`config.mk`:
```
export PLATFORM = asap7
export DESIGN_NAME = notif_tx_flat
export DESIGN_NICKNAME = d
export VERILOG_FILES = /design/src/rtl/notif_tx_pkg.sv /design/src/rtl/notif_tx_if.sv /design/src/rtl/notif_tx_pending_reg.sv /design/src/rtl/notif_tx.sv /design/src/flat_wrapper.sv
export SDC_FILE = /design/constraint.sdc
export NUM_CORES = 1
export LEC_CHECK = 0
export BUFFER_PORTS_ARGS = -buffer_cell BUFx2_ASAP7_75t_R
export CORE_MARGIN = 1
export CORE_UTILIZATION = 45
export CORNER = BC
export DETAILED_ROUTE_END_ITERATION = 16
export PLACE_DENSITY = 0.67
export SETUP_SLACK_MARGIN = 2.0
export SYNTH_ARGS = -nofsm -noshare
export SYNTH_HDL_FRONTEND = slang
export SYNTH_SLANG_ARGS = --single-unit
```
`constraint.sdc`:
```
# times in ps, capacitances in fF
create_clock -name clk -period 200 [get_ports clk]
set_clock_uncertainty 20 [all_clocks]
set_input_delay 40 -clock clk [delete_from_list [all_inputs] [get_ports clk]]
set_output_delay 40 -clock clk [all_outputs]
set_load 2 [all_outputs]
```
`src/rtl/notif_tx_pkg.sv`:
```
// rtl/notif_tx_pkg.sv - shared widths, frame type codes and FSM states for notif_tx.
// State CHK exists only when NOTIF_TX_CHECKSUM_EN is defined.
package notif_tx_pkg;

  localparam int DEF_UART_DATA_WIDTH         = 8;
  localparam int DEF_CONFIG_NOTIFICATION_WIDTH = 4;
  localparam int DEF_CONFIG_ERROR_WIDTH      = 4;
  localparam int DEF_VGA_NOTIFICATION_WIDTH  = 4;
  localparam int SEQ_W                       = 6;
  localparam int TYPE_W                      = 2;

  localparam logic [TYPE_W-1:0] TYPE_ERR = 2'b10;
  localparam logic [TYPE_W-1:0] TYPE_CFG = 2'b01;
  localparam logic [TYPE_W-1:0] TYPE_VGA = 2'b11;

`ifdef NOTIF_TX_CHECKSUM_EN
  typedef enum logic [1:0] {
    ST_IDLE = 2'd0,
    ST_HDR  = 2'd1,
    ST_PAY  = 2'd2,
    ST_CHK  = 2'd3
  } state_t;
`else
  typedef enum logic [1:0] {
    ST_IDLE = 2'd0,
    ST_HDR  = 2'd1,
    ST_PAY  = 2'd2
  } state_t;
`endif

  // Header byte: frame type in the top two bits, rolling sequence number below.
  function automatic logic [7:0] make_hdr(input logic [TYPE_W-1:0] typ,
                                          input logic [SEQ_W-1:0] seq);
    return {typ, seq};
  endfunction

endpackage

```
`src/rtl/notif_tx_if.sv`:
```
// rtl/notif_tx_if.sv - TX FIFO push interface between notif_tx and the UART TX FIFO.
interface notif_tx_if #(
  parameter int UART_DATA_WIDTH = 8
) ();

  logic [UART_DATA_WIDTH-1:0] TXD_Data;
  logic                       Write;
  logic                       Full;

  modport master (
    output TXD_Data,
    output Write,
    input  Full
  );

  modport slave (
    input  TXD_Data,
    input  Write,
    output Full
  );

endinterface

```
`src/rtl/notif_tx_pending_reg.sv`:
```
// rtl/notif_tx_pending_reg.sv - notif_pending_reg: 1-deep pending flag plus code, set wins over clear.
module notif_pending_reg #(
  parameter int CODE_WIDTH = 4
) (
  input  logic                  clk,
  input  logic                  rst_n,
  input  logic                  set_i,
  input  logic [CODE_WIDTH-1:0] code_i,
  input  logic                  clr_i,
  output logic                  pending_o,
  output logic [CODE_WIDTH-1:0] code_o,
  output logic                  overflow_o
);

  logic                  pending_q, pending_d;
  logic [CODE_WIDTH-1:0] code_q, code_d;

  always_comb begin
    pending_d = pending_q;
    code_d    = code_q;
    if (clr_i) begin
      pending_d = 1'b0;
    end
    if (set_i) begin
      pending_d = 1'b1;
      code_d    = code_i;
    end
  end

  always_ff @(posedge clk or negedge rst_n) begin
    if (!rst_n) begin
      pending_q <= 1'b0;
      code_q    <= '0;
    end else begin
      pending_q <= pending_d;
      code_q    <= code_d;
    end
  end

  assign pending_o  = pending_q;
  assign code_o     = code_q;
  // A strobe landing on the same edge as the clear refills the slot; nothing is lost.
  assign overflow_o = set_i & pending_q & ~clr_i;

endmodule

```
`src/rtl/notif_tx.sv`:
```
// rtl/notif_tx.sv - frames error/config/VGA notification codes into bytes for the UART TX FIFO.
// Optional NOTIF_TX_CHECKSUM_EN appends a header-XOR-payload byte to each frame.
module notif_tx
  import notif_tx_pkg::*;
#(
  parameter int UART_DATA_WIDTH           = DEF_UART_DATA_WIDTH,
  parameter int CONFIG_NOTIFICATION_WIDTH = DEF_CONFIG_NOTIFICATION_WIDTH,
  parameter int CONFIG_ERROR_WIDTH        = DEF_CONFIG_ERROR_WIDTH,
  parameter int VGA_NOTIFICATION_WIDTH    = DEF_VGA_NOTIFICATION_WIDTH
) (
  input  logic                                 clk,
  input  logic                                 rst_n,
  input  logic [CONFIG_NOTIFICATION_WIDTH-1:0] Config_Notification,
  input  logic                                 Config_Notification_Valid,
  input  logic [CONFIG_ERROR_WIDTH-1:0]        Config_Error,
  input  logic                                 Error_Valid,
  input  logic [VGA_NOTIFICATION_WIDTH-1:0]    VGA_Notification,
  input  logic                                 VGA_Notification_Valid,
  notif_tx_if.master                           tx,
  output logic                                 Busy,
  output logic                                 Overflow
);

  logic                                 err_pend, cfg_pend, vga_pend;
  logic                                 err_clr, cfg_clr, vga_clr;
  logic                                 err_ovf, cfg_ovf, vga_ovf;
  logic [CONFIG_ERROR_WIDTH-1:0]        err_code;
  logic [CONFIG_NOTIFICATION_WIDTH-1:0] cfg_code;
  logic [VGA_NOTIFICATION_WIDTH-1:0]    vga_code;

  state_t                     state_q, state_d;
  logic                       write_q, write_d;
  logic [UART_DATA_WIDTH-1:0] txd_q, txd_d;
  logic [UART_DATA_WIDTH-1:0] code_q, code_d;
  logic [TYPE_W-1:0]          type_q, type_d;
  logic [SEQ_W-1:0]           seq_q, seq_d;
  logic                       ovf_q, ovf_d;
  logic [UART_DATA_WIDTH-1:0] hdr_byte;

  notif_pending_reg #(.CODE_WIDTH(CONFIG_ERROR_WIDTH)) u_err_pend (
    .clk        (clk),
    .rst_n      (rst_n),
    .set_i      (Error_Valid),
    .code_i     (Config_Error),
    .clr_i      (err_clr),
    .pending_o  (err_pend),
    .code_o     (err_code),
    .overflow_o (err_ovf)
  );

  notif_pending_reg #(.CODE_WIDTH(CONFIG_NOTIFICATION_WIDTH)) u_cfg_pend (
    .clk        (clk),
    .rst_n      (rst_n),
    .set_i      (Config_Notification_Valid),
    .code_i     (Config_Notification),
    .clr_i      (cfg_clr),
    .pending_o  (cfg_pend),
    .code_o     (cfg_code),
    .overflow_o (cfg_ovf)
  );

  notif_pending_reg #(.CODE_WIDTH(VGA_NOTIFICATION_WIDTH)) u_vga_pend (
    .clk        (clk),
    .rst_n      (rst_n),
    .set_i      (VGA_Notification_Valid),
    .code_i     (VGA_Notification),
    .clr_i      (vga_clr),
    .pending_o  (vga_pend),
    .code_o     (vga_code),
    .overflow_o (vga_ovf)
  );

  assign hdr_byte = UART_DATA_WIDTH'(make_hdr(type_q, seq_q));
  assign ovf_d    = ovf_q | err_ovf | cfg_ovf | vga_ovf;

  always_comb begin
    state_d = state_q;
    write_d = 1'b0;
    txd_d   = txd_q;
    code_d  = code_q;
    type_d  = type_q;
    seq_d   = seq_q;
    err_clr = 1'b0;
    cfg_clr = 1'b0;
    vga_clr = 1'b0;
    case (state_q)
      ST_IDLE: begin
        // Fixed priority: errors first, then config, then VGA.
        if (err_pend) begin
          type_d  = TYPE_ERR;
          code_d  = UART_DATA_WIDTH'(err_code);
          err_clr = 1'b1;
          state_d = ST_HDR;
        end else if (cfg_pend) begin
          type_d  = TYPE_CFG;
          code_d  = UART_DATA_WIDTH'(cfg_code);
          cfg_clr = 1'b1;
          state_d = ST_HDR;
        end else if (vga_pend) begin
          type_d  = TYPE_VGA;
          code_d  = UART_DATA_WIDTH'(vga_code);
          vga_clr = 1'b1;
          state_d = ST_HDR;
        end
      end
      ST_HDR: begin
        if (!tx.Full) begin
          write_d = 1'b1;
          txd_d   = hdr_byte;
          state_d = ST_PAY;
        end
      end
      ST_PAY: begin
        if (!tx.Full) begin
          write_d = 1'b1;
          txd_d   = code_q;
`ifdef NOTIF_TX_CHECKSUM_EN
          state_d = ST_CHK;
`else
          state_d = ST_IDLE;
          seq_d   = seq_q + 6'd1;
`endif
        end
      end
`ifdef NOTIF_TX_CHECKSUM_EN
      ST_CHK: begin
        if (!tx.Full) begin
          write_d = 1'b1;
          txd_d   = hdr_byte ^ code_q;
          state_d = ST_IDLE;
          seq_d   = seq_q + 6'd1;
        end
      end
`endif
      default: state_d = ST_IDLE;
    endcase
  end

  always_ff @(posedge clk or negedge rst_n) begin
    if (!rst_n) begin
      state_q <= ST_IDLE;
      write_q <= 1'b0;
      txd_q   <= '0;
      code_q  <= '0;
      type_q  <= '0;
      seq_q   <= '0;
      ovf_q   <= 1'b0;
    end else begin
      state_q <= state_d;
      write_q <= write_d;
      txd_q   <= txd_d;
      code_q  <= code_d;
      type_q  <= type_d;
      seq_q   <= seq_d;
      ovf_q   <= ovf_d;
    end
  end

  assign tx.TXD_Data = txd_q;
  assign tx.Write    = write_q;
  assign Busy        = (state_q != ST_IDLE) | err_pend | cfg_pend | vga_pend;
  assign Overflow    = ovf_q;

endmodule

```
`src/flat_wrapper.sv`:
```
// flat-port wrapper written by rule: the top's interface ports become plain ports
module notif_tx_flat import notif_tx_pkg::*;
#(
  parameter int UART_DATA_WIDTH           = DEF_UART_DATA_WIDTH,
  parameter int CONFIG_NOTIFICATION_WIDTH = DEF_CONFIG_NOTIFICATION_WIDTH,
  parameter int CONFIG_ERROR_WIDTH        = DEF_CONFIG_ERROR_WIDTH,
  parameter int VGA_NOTIFICATION_WIDTH    = DEF_VGA_NOTIFICATION_WIDTH
)
  (clk, rst_n, Config_Notification, Config_Notification_Valid, Config_Error, Error_Valid, VGA_Notification, VGA_Notification_Valid, Busy, Overflow, tx_TXD_Data, tx_Write, tx_Full);
  notif_tx_if #(.UART_DATA_WIDTH(UART_DATA_WIDTH)) tx_i ();
  input  logic clk;
  input  logic rst_n;
  input  logic [CONFIG_NOTIFICATION_WIDTH-1:0] Config_Notification;
  input  logic Config_Notification_Valid;
  input  logic [CONFIG_ERROR_WIDTH-1:0] Config_Error;
  input  logic Error_Valid;
  input  logic [VGA_NOTIFICATION_WIDTH-1:0] VGA_Notification;
  input  logic VGA_Notification_Valid;
  output logic Busy;
  output logic Overflow;
  output wire logic [$bits(tx_i.TXD_Data)-1:0] tx_TXD_Data;
  output wire logic [$bits(tx_i.Write)-1:0] tx_Write;
  input wire logic [$bits(tx_i.Full)-1:0] tx_Full;
  assign tx_TXD_Data = tx_i.TXD_Data;
  assign tx_Write = tx_i.Write;
  assign tx_i.Full = tx_Full;
  notif_tx #(.UART_DATA_WIDTH(UART_DATA_WIDTH), .CONFIG_NOTIFICATION_WIDTH(CONFIG_NOTIFICATION_WIDTH), .CONFIG_ERROR_WIDTH(CONFIG_ERROR_WIDTH), .VGA_NOTIFICATION_WIDTH(VGA_NOTIFICATION_WIDTH)) u_core (.clk(clk), .rst_n(rst_n), .Config_Notification(Config_Notification), .Config_Notification_Valid(Config_Notification_Valid), .Config_Error(Config_Error), .Error_Valid(Error_Valid), .VGA_Notification(VGA_Notification), .VGA_Notification_Valid(VGA_Notification_Valid), .tx(tx_i), .Busy(Busy), .Overflow(Overflow));
endmodule
```
`asap7_excerpts/config.mk`:
```
# From asap7/config.mk (excerpt)
# The design's config.mk overrides what is set with ?=.
export DONT_USE_CELLS          = *x1p*_ASAP7* *xp*_ASAP7*
export DONT_USE_CELLS          += SDF* ICG*
export IO_PLACER_H             ?= M4
export IO_PLACER_V             ?= M5
export MIN_ROUTING_LAYER       ?= M2
export MIN_CLK_ROUTING_LAYER   ?= M4
export MAX_ROUTING_LAYER       ?= M7
```
`asap7_excerpts/tech.lef`:
```
# From asap7/lef/asap7_tech_1x_201209.lef (excerpt)
LAYER M1
  TYPE ROUTING ;
  DIRECTION VERTICAL ;
  PITCH 0.036 ;
  WIDTH 0.018 ;
END M1
LAYER M2
  TYPE ROUTING ;
  DIRECTION HORIZONTAL ;
  WIDTH 0.018 ;
  PITCH 0.045 0.036 ;
END M2
LAYER M3
  TYPE ROUTING ;
  DIRECTION VERTICAL ;
  PITCH 0.036 ;
  WIDTH 0.018 ;
END M3
LAYER M4
  TYPE ROUTING ;
  DIRECTION HORIZONTAL ;
  PITCH 0.048 ;
  WIDTH 0.024 ;
END M4
LAYER M5
  TYPE ROUTING ;
  DIRECTION VERTICAL ;
  PITCH 0.048 ;
  WIDTH 0.024 ;
END M5
LAYER M6
  TYPE ROUTING ;
  DIRECTION HORIZONTAL ;
  PITCH 0.064 ;
  WIDTH 0.032 ;
END M6
LAYER M7
  TYPE ROUTING ;
  DIRECTION VERTICAL ;
  PITCH 0.064 ;
  WIDTH 0.032 ;
  TYPE ROUTING ;
  DIRECTION VERTICAL ;
END M7
# From asap7/lef/asap7sc7p5t_28_R_1x_220121a.lef (excerpt)
SITE asap7sc7p5t
  CLASS CORE ;
  SIZE 0.054 BY 0.270 ;
END asap7sc7p5t
```
`asap7_excerpts/setRC.tcl`:
```
# From asap7/setRC.tcl (excerpt)
# kohm/um and fF/um, for estimates until the routed wires are extracted.
set_layer_rc -layer M2 -resistance 4.62311E-02 -capacitance 1.84542E-01
set_layer_rc -layer M3 -resistance 3.63251E-02 -capacitance 1.53955E-01
set_layer_rc -layer M4 -resistance 2.03083E-02 -capacitance 1.89434E-01
set_layer_rc -layer M5 -resistance 1.93005E-02 -capacitance 1.71593E-01
set_layer_rc -layer M6 -resistance 1.18619E-02 -capacitance 1.76146E-01
set_layer_rc -layer M7 -resistance 1.25311E-02 -capacitance 1.47030E-01
set_wire_rc -signal -resistance 3.23151E-02 -capacitance 1.73323E-01
set_wire_rc -clock -resistance 5.13971E-02 -capacitance 1.44549E-01
```
`asap7_excerpts/cells.lib`:
```
/* Parts of the Liberty data used for synthesis and timing (excerpt, values as in the source).
   Cells: for some kinds of gate, the type with the most instances after synthesis of the first run.
   Some cells of the worst setup path after synthesis of the first run are included. Delay tables
   are given for some arcs of that path, cut to the rows and columns near its slews and loads. All
   files have the units and conditions of the first. Other cells, attributes and tables are omitted.
   */
/* asap7/lib/NLDM/asap7sc7p5t_AO_RVT_FF_nldm_211120.lib.gz */
library (asap7sc7p5t_AO_RVT_FF_nldm_211120) {
  delay_model : table_lookup;
  capacitive_load_unit (1,ff);
  leakage_power_unit : "1pW";
  time_unit : "1ps";
  voltage_unit : "1V";
  input_threshold_pct_fall : 50;
  input_threshold_pct_rise : 50;
  nom_temperature : 0;
  nom_voltage : 0.77;
  output_threshold_pct_fall : 50;
  output_threshold_pct_rise : 50;
  slew_lower_threshold_pct_fall : 10;
  slew_lower_threshold_pct_rise : 10;
  slew_upper_threshold_pct_fall : 90;
  slew_upper_threshold_pct_rise : 90;
  operating_conditions (PVT_0P77V_0C) {
    process : 1;
    temperature : 0;
    voltage : 0.77;
  }
  cell (AO21x1_ASAP7_75t_R) {
    area : 0.08748;
    leakage_power () {
      value : 82.0151;
    }
    pin (Y) {
      direction : output;
      function : "(A1 * A2) + (B)";
    }
    pin (A1) {
      direction : input;
      capacitance : 0.620008;
      rise_capacitance : 0.620008;
      fall_capacitance : 0.611597;
    }
    pin (A2) {
      direction : input;
      capacitance : 0.634173;
      rise_capacitance : 0.634173;
      fall_capacitance : 0.634001;
    }
    pin (B) {
      direction : input;
      capacitance : 0.634463;
      rise_capacitance : 0.626818;
      fall_capacitance : 0.634463;
    }
  }
}
/* asap7/lib/NLDM/asap7sc7p5t_INVBUF_RVT_FF_nldm_220122.lib.gz */
library (asap7sc7p5t_INVBUF_RVT_FF_nldm_211120) {
  lu_table_template (delay_template_7x7_x1) {
    variable_1 : input_net_transition;
    variable_2 : total_output_net_capacitance;
  }
  cell (BUFx6f_ASAP7_75t_R) {
    area : 0.1458;
    pin (Y) {
      direction : output;
      function : "A";
      timing () {
        related_pin : "A";
        timing_sense : positive_unate;
        timing_type : combinational;
        cell_fall (delay_template_7x7_x1) {
          index_1 ("5, 10");
          index_2 ("5.76, 11.52");
          values ( \
            "13.293, 16.0337", \
            "14.9841, 17.745" \
          );
        }
      }
    }
    pin (A) {
      direction : input;
      capacitance : 1.33316;
      rise_capacitance : 1.33316;
      fall_capacitance : 1.32962;
    }
  }
  cell (INVx1_ASAP7_75t_R) {
    area : 0.04374;
    leakage_power () {
      value : 32.6162;
    }
    pin (Y) {
      direction : output;
      function : "!A";
    }
    pin (A) {
      direction : input;
      capacitance : 0.683716;
      rise_capacitance : 0.683678;
      fall_capacitance : 0.683716;
    }
  }
}
/* asap7/lib/NLDM/asap7sc7p5t_SIMPLE_RVT_FF_nldm_211120.lib.gz */
library (asap7sc7p5t_SIMPLE_RVT_FF_nldm_250407) {
  lu_table_template (delay_template_7x7) {
    variable_1 : input_net_transition;
    variable_2 : total_output_net_capacitance;
  }
  cell (NAND2x1_ASAP7_75t_R) {
    area : 0.08748;
    cell_leakage_power : 73.0228;
    leakage_power () {
      value : 73.0228;
    }
    pin (Y) {
      direction : output;
      function : "(!A) + (!B)";
    }
    pin (A) {
      direction : input;
      capacitance : 1.07898;
      rise_capacitance : 1.07898;
      fall_capacitance : 1.04531;
    }
    pin (B) {
      direction : input;
      capacitance : 1.08055;
      rise_capacitance : 1.07894;
      fall_capacitance : 1.08055;
    }
  }
  cell (NOR2x1_ASAP7_75t_R) {
    area : 0.08748;
    cell_leakage_power : 45.8729;
    leakage_power () {
      value : 45.8729;
    }
    pin (Y) {
      direction : output;
      function : "(!A * !B)";
    }
    pin (A) {
      direction : input;
      capacitance : 1.08944;
      rise_capacitance : 1.05275;
      fall_capacitance : 1.08944;
    }
    pin (B) {
      direction : input;
      capacitance : 1.10419;
      rise_capacitance : 1.10419;
      fall_capacitance : 1.10223;
    }
  }
  cell (OR3x2_ASAP7_75t_R) {
    area : 0.10206;
    pin (Y) {
      direction : output;
      function : "(A) + (B) + (C)";
      timing () {
        related_pin : "C";
        timing_sense : positive_unate;
        timing_type : combinational;
        cell_fall (delay_template_7x7) {
          index_1 ("5, 10");
          index_2 ("2.88, 5.76");
          values ( \
            "27.352, 32.0677", \
            "28.2422, 32.9567" \
          );
        }
      }
    }
    pin (A) {
      direction : input;
      capacitance : 0.654571;
      rise_capacitance : 0.654571;
      fall_capacitance : 0.653536;
    }
    pin (B) {
      direction : input;
      capacitance : 0.613134;
      rise_capacitance : 0.601292;
      fall_capacitance : 0.613134;
    }
    pin (C) {
      direction : input;
      capacitance : 0.643408;
      rise_capacitance : 0.630368;
      fall_capacitance : 0.643408;
    }
  }
  cell (OR5x1_ASAP7_75t_R) {
    area : 0.11664;
    pin (Y) {
      direction : output;
      function : "(A) + (B) + (C) + (D) + (E)";
      timing () {
        related_pin : "E";
        timing_sense : positive_unate;
        timing_type : combinational;
        cell_fall (delay_template_7x7) {
          index_1 ("10, 20");
          index_2 ("0.72, 1.44");
          values ( \
            "32.3439, 35.5111", \
            "33.7983, 36.968" \
          );
        }
      }
    }
    pin (A) {
      direction : input;
      capacitance : 0.56734;
      rise_capacitance : 0.56734;
      fall_capacitance : 0.565436;
    }
    pin (B) {
      direction : input;
      capacitance : 0.522478;
      rise_capacitance : 0.511084;
      fall_capacitance : 0.522478;
    }
    pin (C) {
      direction : input;
      capacitance : 0.520474;
      rise_capacitance : 0.508527;
      fall_capacitance : 0.520474;
    }
    pin (D) {
      direction : input;
      capacitance : 0.52088;
      rise_capacitance : 0.508005;
      fall_capacitance : 0.52088;
    }
    pin (E) {
      direction : input;
      capacitance : 0.561649;
      rise_capacitance : 0.547954;
      fall_capacitance : 0.561649;
    }
  }
  cell (XOR2x2_ASAP7_75t_R) {
    area : 0.16038;
    pin (Y) {
      direction : output;
      function : "(A * !B) + (!A * B)";
      timing () {
        related_pin : "B";
        timing_sense : non_unate;
        timing_type : combinational;
        cell_rise (delay_template_7x7) {
          index_1 ("5, 10, 20");
          index_2 ("1.44, 2.88, 5.76");
          values ( \
            "23.7563, 26.3745, 30.8549", \
            "25.3921, 28.0178, 32.4869", \
            "28.3523, 30.9757, 35.4471" \
          );
        }
      }
    }
    pin (A) {
      direction : input;
      capacitance : 0.995826;
      rise_capacitance : 0.918719;
      fall_capacitance : 0.995826;
    }
    pin (B) {
      direction : input;
      capacitance : 1.08174;
      rise_capacitance : 1.08174;
      fall_capacitance : 1.0752;
    }
  }
}
/* asap7/lib/NLDM/asap7sc7p5t_SEQ_RVT_FF_nldm_220123.lib */
library (asap7sc7p5t_SEQ_RVT_FF_nldm_220123) {
  lu_table_template (delay_template_7x7) {
    variable_1 : input_net_transition;
    variable_2 : total_output_net_capacitance;
  }
  cell (DFFASRHQNx1_ASAP7_75t_R) {
    area : 0.37908;
    leakage_power () {
      value : 190.671;
    }
    pin (QN) {
      direction : output;
      function : "IQN";
      timing () {
        related_pin : "CLK";
        timing_sense : non_unate;
        timing_type : rising_edge;
        cell_fall (delay_template_7x7) {
          index_1 ("5, 10");
          index_2 ("1.44, 2.88");
          values ( \
            "40.4407, 46.7566", \
            "41.9779, 48.2945" \
          );
        }
      }
    }
    pin (CLK) {
      direction : input;
      capacitance : 0.503152;
      rise_capacitance : 0.503152;
      fall_capacitance : 0.502958;
    }
    pin (D) {
      direction : input;
      capacitance : 0.623429;
      rise_capacitance : 0.623429;
      fall_capacitance : 0.620511;
    }
    pin (RESETN) {
      direction : input;
      capacitance : 0.802909;
      rise_capacitance : 0.802909;
      fall_capacitance : 0.800303;
    }
    pin (SETN) {
      direction : input;
      capacitance : 1.16446;
      rise_capacitance : 1.16211;
      fall_capacitance : 1.16446;
    }
    ff (IQN,IQNN) {
      clear : "!SETN";
      clocked_on : "CLK";
      next_state : "!D";
      preset : "!RESETN";
    }
  }
}
```
# Yosys cells after proc, flatten, opt, wreduce, memory -nomap -nowiden
# Cells that the tools add are included.
# op_classes
addsub	1
n_mux	32
n_eq_ne	5
reduce_logical	12
n_bitwise	16
# op_table
operator	n
two-way mux 8 bit	5
two-way mux 1 bit	17
two-way mux 2 bit	8
case mux 8 bit (2 select lines)	1
nonzero test 2 bit	5
adder 6 x 1 -> 6 bit, second input constant	1
AND 1 bit	6
bitwise OR 1 bit	6
case mux 2 bit (3 select lines)	1
AND reduction 3 bit	2
!= test 2 bit, second input constant	2
!= test 4 bit, second input constant	1
inverter 1 bit	4
AND reduction 2 bit	2
nonzero test 3 bit	1
== test 2 x 1 -> 1 bit, second input constant	1
== test 2 bit, second input constant	1
logical NOT 2 bit	1
OR reduction 2 bit	1
# totals
out_inout_bits	11
regBits	43

# Depth between registers and ports, before layout
# Gate-level depths: netlist of the first run.
# logic_depth
word_depth	7
ltp_mapped	5
ltp_nobuf	4

# Cells and area by module
# Synthesis of the first run repeated with hierarchy kept, for this count alone.
# unflattened
cells_unflattened	193
area_unflattened_um2	28.766
# by_module_without_submodules
module	seq_area_each_um2	n_inst	area_each_um2	cells_each
notif_tx	9.098	1	18.706	124
notif_pending_reg	1.895	3	3.353	23

# Worst setup path after synthesis of the first run
# No wires, ideal clock.
# synth_timing
path_type	register to register
from	register u_core.state_q[1]
to	register u_core.seq_q[5]
required_time_ps	165.3
n_path_buf	1
t_arrival_ps	171.2
setup_ps	14.7
slack_ps	-5.8
path_stages_with_launch	6
path_cell_list	DFFASRHQNx1 > OR2x2 > BUFx6f > OR3x2 > OR5x1 > XOR2x2
# synth_via
elab_chain_len	2
# synth_rtl
item	line_no	source
start: declaration	notif_tx.sv:31	state_t state_q, state_d;
start signal: assignment	notif_tx.sv:149	state_q <= state_d;
== test 2 bit	notif_tx.sv:86	case (state_q)
AND reduction 2 bit (no line)	n/a	
end signal: assignment	notif_tx.sv:154	seq_q <= seq_d;
end: declaration	notif_tx.sv:36	logic [SEQ_W-1:0] seq_q, seq_d;
# No other way between the ends.
# A chain may end at the register's enable or synchronous reset.

# Worst setup path in the final report of the first run
# layout_timing
from	register u_core.state_q[1]
to	output port Busy
# layout_via
elab_chain_len	4
# layout_rtl
item	line_no	source
nonzero test 2 bit	notif_tx.sv:161	assign Busy = (state_q != ST_IDLE) | err_pend | cfg_pend | vga_pend;
bitwise OR 1 bit (3 in a row)	notif_tx.sv:161	
end: declaration	flat_wrapper.sv:19	output logic Busy;
# No other way between the ends.

# Cells and area after synthesis of the first run, for the excerpt's cell types
# synth_cells_by_type
cell_type	n	total_area_um2
DFFASRHQNx1	39	14.784
INVx1	27	1.181
AO21x1	15	1.312
NOR2x1	12	1.050
NAND2x1	10	0.875
XOR2x2	4	0.642
BUFx6f	1	0.146
OR5x1	1	0.117
OR3x2	1	0.102
other types (19)	69	7.523
all cells	179	27.731

# Cell delays on the worst setup path before layout of the first run
# No wires, ideal clock.
# synth_path_start
path_type	register to register
launch_clock_arrival_ps	0.0
# synth_path_arcs
cell_type	arc	edge_in_out	input_transition_ps	fanout	load_cap_fF	arc_delay_ps
DFFASRHQNx1	CLK->QN	rise->fall	0.0	4	2.86	45.2
OR2x2	A->Y	fall->fall	26.8	1	1.33	21.0
BUFx6f	A->Y	fall->fall	8.1	6	6.14	14.5
OR3x2	C->Y	fall->fall	8.6	6	4.39	30.5
OR5x1	E->Y	fall->fall	17.8	1	1.08	35.0
XOR2x2	B->Y	fall->rise	13.6	1	0.62	25.0
# synth_path_end
t_arrival_ps	171.2
required_time_ps	165.3
slack_ps	-5.8

==> results.txt, run 1 <==
outcome - complete, but fails checks
failing checks - negative setup slack
# rows - 28
Switching Fraction - 36.60%
top_reg_cell synth - DFFASRHQNx1
DP Cell Count - 303
Post-Layout Cell Count - 335
global-route wire length before repair - 803 um
CP required - 140 ps
biggest area consumer among synthesized cells - DFFASRHQNx1
Hold Fails Final Rpt - 0
CP arrival - 152 ps
final worst slack - -12.29 ps
internal cell power - 809.3 uW
CP Class - reg2out
Seq pwr share - 40.9%
vias per cell - 5.490
warnings from Yosys - 1
vias after detailed routing - 1,839
Worst R2R End - u_core.tx.TXD_Data[7]$_DFFE_PN0P_
IO Pins - 29
Clock transition at path regs - 26 ps
Post-synth ARST share - 100.0%
clk buf depth - 2
# setup viols final - 1
Syn Inst Count - 179
die area - 97.02 um^2
synth top area cells - DFFASRHQNx1 (53%), AO21x1 (4.7%), OAI22x1 (4.7%)
Setup WS pre-CTS - 11.76 ps
fraction of the yosys area taken by sequential cells - 53.31%
CTS tree - built
synth cell count leaders - DFFASRHQNx1 (39), INVx1 (27), AO21x1 (15)
DRT antenna net count - 0
GR Overflow Total - 0
static leakage power - 0.01687 uW
share of layout cells above drive strength 1 - 40.14%
latest clock arrival within the worst-skew pair - 39 ps
Net Sw Power - 467.2 uW
cts bufs inserted - 5
Achievable Freq - 4.711 GHz
# diodes - 0
DRT iter0 DRCs - 42
Rel. slew slack - 58.51%
reg2reg start - u_core.state_q[1]$_DFFE_PN0P_
most frequent cell after synthesis - DFFASRHQNx1
Max FO, Critical Path - 3
htree depth - 2
count of input and output buffers - 28
combinational power share - 45.3%
vias in the first global route - 1,757
Layout area overhead - 29.39%
FF+latch count, synth - 39
maxcap violations - 0
Slew @ Worst Pin - 132.8 ps
top cell type's share of synthesized area - 53.31%
nature of the critical path endpoint - output pin
Final Wtd Congestion - 0.5221
setup tns final - -12.29 ps
critical path launch point type - register
Peak VDD IR - 6.708 mV
PwrDens - 35,570 nW/um^2
hold path startpoint - Error_Valid
synthesized area per cell - 0.1549 um^2
Layout Utilization - 61.04%
Overall Global Routing Usage - 6.387%
Nets - 296
Core ar. - 58.79 um^2
clock power share - 13.7%
DRC Markers - 0
final hold slack - 1.651 ps
Wirelength per Cell - 1.445 um
Initial Util - 47.17%
reg2reg setup slack - 10 ps
RSZ-0062 raised after global routing - true
DP Wirelength - 343.3 um
clk sinks - 39
largest net degree at the start of global routing - 40
Final period util - 106.1%
Final min period - 212.3 ps
Setup crit end - Busy
Die Wd - 9.850 um
R2R depth - 5
HP Class - in2reg
synth unique cells - 28
final wirelength - 484 um
critical path startpoint - u_core.state_q[1]$_DFFE_PN0P_
area of the mapped netlist - 27.73 um^2
chip height - 9.850 um
root buf cell - BUFx2
drt pass-1 iters - 4
Slew Viols, Final - 0
[state kept, by name, indices dropped and copies added (netlist names), 2 cells and up]
register	cells
u_core.tx.TXD_Data	8
u_core.seq_q	6
u_core.code_q	4
u_core.u_cfg_pend.code_o	4
u_core.u_err_pend.code_o	4
u_core.u_vga_pend.code_o	4
u_core.state_q	2
u_core.type_q	2
[cell type report]
cell class,count,area (um^2)
multi-input combinational,103,11.07
tap,56,1.633
tie,39,1.706
clock buffer,8,0.7436
inverter,28,1.254
timing repair buffer,62,4.695
fill,337,22.91
sequential,39,14.78
[repair_timing]
item	CTS	global route
setup endpoints to repair	1	6
setup buffers	3	0
pin swaps	1	1
endpoints found under the hold margin	9	12
hold buffers	9	14
gates resized for setup	3	0
[per-layer routing]
| layer | up-vias | wire length, um | GRT usage (%) |
|---|---|---|---|
| M1 | 753 | - | - |
| M6 | 0 | 0 | 0 |
| M3 | 64 | 260 | 13.13 |
| M4 | 19 | 27 | 2.580 |
| M7 | - | 0 | 0 |
| M2 | 1003 | 182 | 13.39 |
| M5 | 0 | 14 | 2.038 |
[worst min path at each step]
stage               slack [ps]                                       to  cells past startpoint
floorplan                    3                u_core.Overflow$_DFF_PN0_                      0
global placement            21             u_core.type_q[1]$_DFFE_PN0P_                      1
detailed placement          21             u_core.type_q[1]$_DFFE_PN0P_                      1
CTS                        0.4  u_core.u_cfg_pend.code_o[0]$_DFFE_PN0P_                      3
global route               0.4  u_core.u_err_pend.code_o[1]$_DFFE_PN0P_                      3
finish                       2  u_core.u_err_pend.code_o[1]$_DFFE_PN0P_                      2
[worst max-delay path, cell delays in order (launching register included)]
cell and delay [ps]:
DFFASRHQNx1 52, AND3x1 22, AND3x1 19, INVx1 6
BUFx3 14
[per-stage QoR]
stage / area [um^2] / power (uW)
after floorplan: 29.39 / 985.1
after global placement: 33.40 / 1097
after detailed placement: 33.40 / 1101
after CTS: 35.15 / 1297
after global routing: 35.88 / 1324
final: 35.88 / 1276
[power by group through the flow]
| stage | logic [uW] | clock network, uW | registers, uW |
|---|---|---|---|
| final | 579 | 175 | 523 |
| after global routing | 607 | 185 | 532 |
| after CTS | 597 | 177 | 523 |
| after detailed placement | 566 | 0 | 535 |
| after global placement | 563 | 0 | 535 |
| after floorplan | 461 | 0 | 524 |
[cells by family after synthesis]
family	count (synthesis)	share of synthesized area, %
compound gates	48	20.45
flops	39	53.31
other cells	1	0.1577
buf+inv	36	6.835
simple gates	50	16.35
xor+xnor	5	2.892
[layout by cell type (no fill, tap or decap), types with 2 or more instances in the layout]
cell type    count
AND2x2           9
AND3x1           5
AO21x1          15
AO222x2          3
BUFx2           57
BUFx3           12
DFFASRHQNx1     39
INVx1           27
NAND2x1          9
NOR2x1          12
OA211x2          5
OA21x2           6
OA22x2           3
OAI21x1          4
OAI22x1          9
OR2x2            4
OR3x1            5
OR3x4            2
TIEHIx1         39
XOR2x2           4
No activity file was read; power rests on OpenSTA's default activity.
==> run 2: changes to the inputs <==
==> constraint.sdc (replaced) <==
# times in ps, capacitances in fF
create_clock -name clk -period 200 [get_ports clk]
set_clock_uncertainty 20 [all_clocks]
set_input_delay 50 -clock clk [delete_from_list [all_inputs] [get_ports clk]]
set_output_delay 50 -clock clk [all_outputs]
set_load 2 [all_outputs]
==> run 2 against run 1 <==
The run still ends with negative setup slack unresolved; cell count is 3.6% lower; maximum frequency is 3.9% lower; sequential power hardly changed; non-clock buffer count is 11 lower; setup slack worse by 8.7 ps; hold slack better by 0.41 ps; via count hardly changed; combinational power is 2% higher; first-iteration DRC count is 7.1% higher; final area is 1.9% lower; critical endpoint unchanged; largest power group unchanged.
==> results.txt, run 2 (synthesized netlist as in run 1, its figures left out) <==
CP arrival - 151 ps (about the same)
Peak VDD IR - 7.018 mV (+4.6%)
Final min period - 221.0 ps (+8.687 ps)
Achievable Freq - 4.525 GHz (-3.9%)
Die Wd - 9.850 um (unchanged)
# rows - 28 (unchanged)
DRT iter0 DRCs - 45 (+7.1%)
Slew @ Worst Pin - 53.06 ps (-79.69 ps)
critical path startpoint - u_core.state_q[1]$_DFFE_PN0P_
final worst slack - -20.98 ps (-8.687 ps)
nature of the critical path endpoint - output pin
# diodes - 0 (unchanged)
DRC Markers - 0 (unchanged)
vias after detailed routing - 1,838 (-0.054%)
htree depth - 2 (unchanged)
vias per cell - 5.690 (+3.7%)
GR Overflow Total - 0 (unchanged)
Max FO, Critical Path - 3 (unchanged)
latest clock arrival within the worst-skew pair - 39 ps (about the same)
maxcap violations - 0 (unchanged)
Nets - 285 (-3.7%)
Hold Fails Final Rpt - 0 (unchanged)
clk sinks - 39 (unchanged)
clk buf depth - 2 (unchanged)
number of flip-flops in the largest register - 8 (unchanged)
Wirelength per Cell - 1.477 um (+2.2%)
Clock transition at path regs - 27 ps (about the same)
commonest cells after routing, fill and taps aside - BUFx2 (40), DFFASRHQNx1 (39), TIEHIx1 (39), INVx1 (27), AO21x1 (15)
hold path startpoint - Config_Notification[2]
vias in the first global route - 1,769 (+0.68%)
CP Class - reg2out
Rel. slew slack - 83.42% (+25 points)
PwrDens - 36,870 nW/um^2 (+3.7%)
global-route wire length before repair - 794 um (-1.1%)
RSZ-0062 raised after global routing - true
drt pass-1 iters - 4 (unchanged)
reg2reg start - u_core.state_q[0]$_DFFE_PN0P_
die area - 97.02 um^2 (unchanged)
Initial Util - 47.17% (unchanged)
Core ar. - 58.79 um^2 (unchanged)
static leakage power - 0.01660 uW (-1.6%)
final wirelength - 477 um (-1.4%)
Layout Utilization - 59.90% (-1.1 points)
DP Wirelength - 371.5 um (+8.2%)
Overall Global Routing Usage - 6.368% (-0.019 points)
cts bufs inserted - 5 (unchanged)
# setup viols final - 1 (unchanged)
largest net degree at the start of global routing - 25 (-38%)
DRT antenna net count - 0 (unchanged)
Post-Layout Inst Area - 35.21 um^2 (-1.9%)
critical path launch point type - register
root buf cell - BUFx2
Final Wtd Congestion - 0.5136 (-1.6%)
CP required - 130 ps (-10 ps)
share of layout cells above drive strength 1 - 37.08% (-3.1 points)
CTS tree - built
count of input and output buffers - 28 (unchanged)
Layout area overhead - 26.97%
Slew Viols, Final - 0 (unchanged)
outcome - complete, but fails checks
failing checks - negative setup slack
Post-DP Area - 33.58 um^2 (+0.52%)
chip height - 9.850 um (unchanged)
Final period util - 110.5% (+4.3 points)
most common cell after layout, fill and taps aside - BUFx2
HP Class - in2reg
IO Pins - 29 (unchanged)
-- run 2: cell count changes in the layout (fill, tap and decap cells not counted), sizes merged --
cell | previous run | this run
BUF | 70 | 58
-- run 2: worst paths after layout --
| check | endpoint | slack (ps) | cells past startpoint |
|---|---|---|---|
| worst max-delay path | Busy | -21 | 4 |
| worst min-delay path | u_core.u_cfg_pend.code_o[2]$_DFFE_PN0P_ | 2 | 2 |
| worst max register to register | u_core.seq_q[4]$_DFFE_PN0P_ | 8 | 5 |
| worst min register to register | u_core.tx.TXD_Data[6]$_DFFE_PN0P_ | 21 | 1 |
| max in group asynchronous | u_core.u_err_pend.pending_o$_DFFE_PN0P_ | 110 | 3 |
| min in group asynchronous | u_core.seq_q[0]$_DFFE_PN0P_ | 3 | 2 |
-- run 2: routing by layer --
metal	wire length (um)	global-route usage, %	part of all wire [%]
M2	176	12.85	37
M3	257	13.86	54
M4	31	2.538	6.5
M5	12	1.605	2.5
M6	0	0	0
M7	0	0	0
-- run 2: what timing repair did --
item                                    in CTS  in global routing
setup buffers                                2                  1
hold endpoints to repair                    21                  1
hold buffers                                 7                  1
gates cloned                                 0                  0
pin swaps                                    1                  1
gates resized for setup                      1                  0
endpoints found under the setup margin       1                  2
-- run 2: cell type report --
cell class	instances	area, um^2
clock buffers	7	0.7727
well taps	56	1.633
multi-input cells	103	11.01
inverters	28	1.239
fillers	333	23.58
flip-flops and latches	39	14.78
repair buffers	51	4.068
tie cells	39	1.706
-- run 2: power by group --
part           switching (uW)  leakage (uW)  internal, uW  total (uW)
Clock                    94.5      0.000598          90.0         184
Combinational             275        0.0114           316         591
Sequential               98.7       0.00463           424         523
Total                     468        0.0166           831        1300
-- run 2: per-stage QoR --
stage          instances  setup slack [ps]  hold WS [ps]  TNS [ps]  total power [uW]
6_report             323            -20.98         2.065    -20.98              1298
5_1_grt              323            -26.43       0.05120    -26.43              1341
4_1_cts              321            -22.06        0.5238    -22.06              1299
3_5_place_dp         305             1.280         21.18         0              1106
3_3_place_gp         305             2.890         20.91         0              1101
2_1_floorplan        217            -4.018         13.10    -6.514             985.1
-- run 2: critical path, stage by stage (launching register included) --
cell and delay [ps]:
DFFASRHQNx1 50, AND3x1 23, AND3x1 19, INVx1 6, BUFx3 14
==> run 3: changes to the inputs <==
CORE_UTILIZATION = 25   (was 45)
PLACE_DENSITY = 0.42   (was 0.67)
==> run 3 against run 2 <==
The flow still finishes with violations (negative setup slack); critical endpoint unchanged; first-iteration DRC count decreased by 13%; total power increased by 0.23%; clock power about the same; final area increased by 2.2%; wire length increased by 14%; register-to-register slack about the same; core utilization decreased by 26 points; sequential cell count unchanged; non-clock buffer count increased by 3; critical path type unchanged.
==> results.txt, run 3 (synthesized netlist as in run 1, its figures left out) <==
Clock transition at path regs - 26 ps (about the same)
# diodes - 0 (unchanged)
clk sinks - 39 (unchanged)
Slew @ Worst Pin - 51.05 ps (-2.013 ps)
clk buf depth - 2 (unchanged)
IO Pins - 29 (unchanged)
Max FO, Critical Path - 3 (unchanged)
PwrDens - 36,150 nW/um^2 (-2.0%)
maxcap violations - 0 (unchanged)
Die Wd - 12.53 um (+27%)
DRC Markers - 0 (unchanged)
Hold Fails Final Rpt - 0 (unchanged)
Layout area overhead - 29.81%
Slew Viols, Final - 0 (unchanged)
M2 Wirelength - 226 um (+28%)
WL M3 - 269 um (+4.7%)
global-route wire length before repair - 901 um (+13%)
outcome - complete, but fails checks
DP Wirelength - 414.4 um (+12%)
Post-Layout Inst Area - 36.00 um^2 (+2.2%)
nature of the critical path endpoint - output pin
CTS tree - built
HP Class - in2async
count of input and output buffers - 28 (unchanged)
Peak VDD IR - 9.630 mV (+37%)
Overall Global Routing Usage - 4.644% (-1.7 points)
Final min period - 222.5 ps (+1.546 ps)
vias after detailed routing - 1,848 (+0.54%)
final worst slack - -22.52 ps (-1.546 ps)
M4 WL - 31 um (unchanged)
GR Overflow Total - 0 (unchanged)
Layout Utilization - 33.49% (-26 points)
# fillers - 553 (+66%)
failing checks - negative setup slack
Core ar. - 107.5 um^2 (+83%)
root buf cell - BUFx2
Achievable Freq - 4.494 GHz (-0.69%)
commonest cells after routing, fill and taps aside - BUFx2 (42), DFFASRHQNx1 (39), TIEHIx1 (39), INVx1 (27), BUFx3 (17)
Initial Util - 25.80% (-21 points)
Nets - 288 (+1.1%)
htree depth - 2 (unchanged)
cts bufs inserted - 5 (unchanged)
CP required - 130 ps (about the same)
static leakage power - 0.01667 uW (+0.45%)
vias in the first global route - 1,831 (+3.5%)
largest net degree at the start of global routing - 19 (-24%)
# rows - 38 (+36%)
vias per cell - 5.326 (-6.4%)
chip height - 12.53 um (+27%)
drt pass-1 iters - 4 (unchanged)
Setup WS pre-CTS - 2.008 ps (+0.7279 ps)
critical path launch point type - register
latest clock arrival within the worst-skew pair - 40 ps (about the same)
Post-DP Area - 34.28 um^2 (+2.1%)
Rel. slew slack - 84.05% (+0.63 points)
Final period util - 111.3% (+0.77 points)
DRT iter0 DRCs - 39 (-13%)
final wirelength - 545 um (+14%)
DRT antenna net count - 0 (unchanged)
# setup viols final - 1 (unchanged)
CP Class - reg2out
Multi-input gate area - 11.01 um^2 (unchanged)
die area - 157.1 um^2 (+62%)
CP arrival - 153 ps (+2 ps)
Final Wtd Congestion - 0.5128 (-0.16%)
most common cell after layout, fill and taps aside - BUFx2
RSZ-0062 raised after global routing - true
register area - 14.78 um^2 (unchanged)
number of flip-flops in the largest register - 8 (unchanged)
Wirelength per Cell - 1.571 um (+6.4%)
share of layout cells above drive strength 1 - 38.01% (+0.93 points)
-- run 3: cell count changes in the layout (fill, tap and decap cells not counted) --
cell,previous run,this run
BUFx2,40,42
BUFx6f,2,1
BUFx12,1,0
BUFx8,1,2
BUFx3,14,17
-- run 3: through the flow --
stage | TNS (ps) | instances | hold slack [ps] | total power (uW)
2_1_floorplan | -6.514 | 217 | 13.10 | 985.1
3_3_place_gp | 0 | 327 | 21.09 | 1115
3_5_place_dp | 0 | 327 | 21.29 | 1116
4_1_cts | -23.26 | 345 | 0.7711 | 1306
5_1_grt | -28.83 | 347 | 1.564 | 1357
6_report | -22.52 | 347 | 2.413 | 1301
-- run 3: cell type report --
class | count | area share (%)
Clock buffer | 8 | 2.187
Inverter | 28 | 3.443
Multi-Input combinational cell | 103 | 30.58
Sequential cell | 39 | 41.07
Tap cell | 76 | 6.156
Tie cell | 39 | 4.739
Timing Repair Buffer | 54 | 11.83
-- run 3: final timing paths --
path                            slack (ps)                                 endpoint                         startpoint  cells past startpoint
worst max register to register          10             u_core.code_q[2]$_DFFE_PN0P_      u_core.state_q[0]$_DFFE_PN0P_                      6
max in group asynchronous              112  u_core.u_cfg_pend.code_o[2]$_DFFE_PN0P_                              rst_n                      3
worst min-delay path                     2              u_core.seq_q[0]$_DFFE_PN0P_                              rst_n                      2
worst max-delay path                   -23                                     Busy      u_core.state_q[1]$_DFFE_PN0P_                      4
min in group clk                        10  u_core.u_vga_pend.code_o[3]$_DFFE_PN0P_                VGA_Notification[3]                      3
worst min register to register          22        u_core.tx.TXD_Data[5]$_DFFE_PN0P_  u_core.tx.TXD_Data[5]$_DFFE_PN0P_                      1
-- run 3: where the power goes --
group	internal [uW]	switching, uW	total (uW)
combinational	316	279	595
clock	85.0	99.1	184
sequential	424	98.3	523
-- run 3: layer usage --
| metal | GRT usage [%] | vias up | share of wire, % |
|---|---|---|---|
| M3 | 9.055 | 60 | 49 |
| M5 | 1.292 | 0 | 3.1 |
| M2 | 10.69 | 1030 | 41 |
| M6 | 0 | 0 | 0 |
| M7 | 0 | - | 0 |
| M4 | 1.745 | 21 | 5.7 |
| M1 | - | 737 | - |
-- run 3: repair_timing --
| action | CTS | global route |
|---|---|---|
| gates resized for setup | 1 | 1 |
| endpoints found under the hold margin | 21 | 1 |
| setup buffers | 1 | 1 |
| hold buffers | 9 | 1 |
| setup endpoints to repair | 1 | 2 |
-- run 3: worst max-delay path, cell delays in order, from the launching register on --
cell,delay [ps]
DFFASRHQNx1,50
AND3x1,24
AND3x1,20
INVx1,6
BUFx3,14
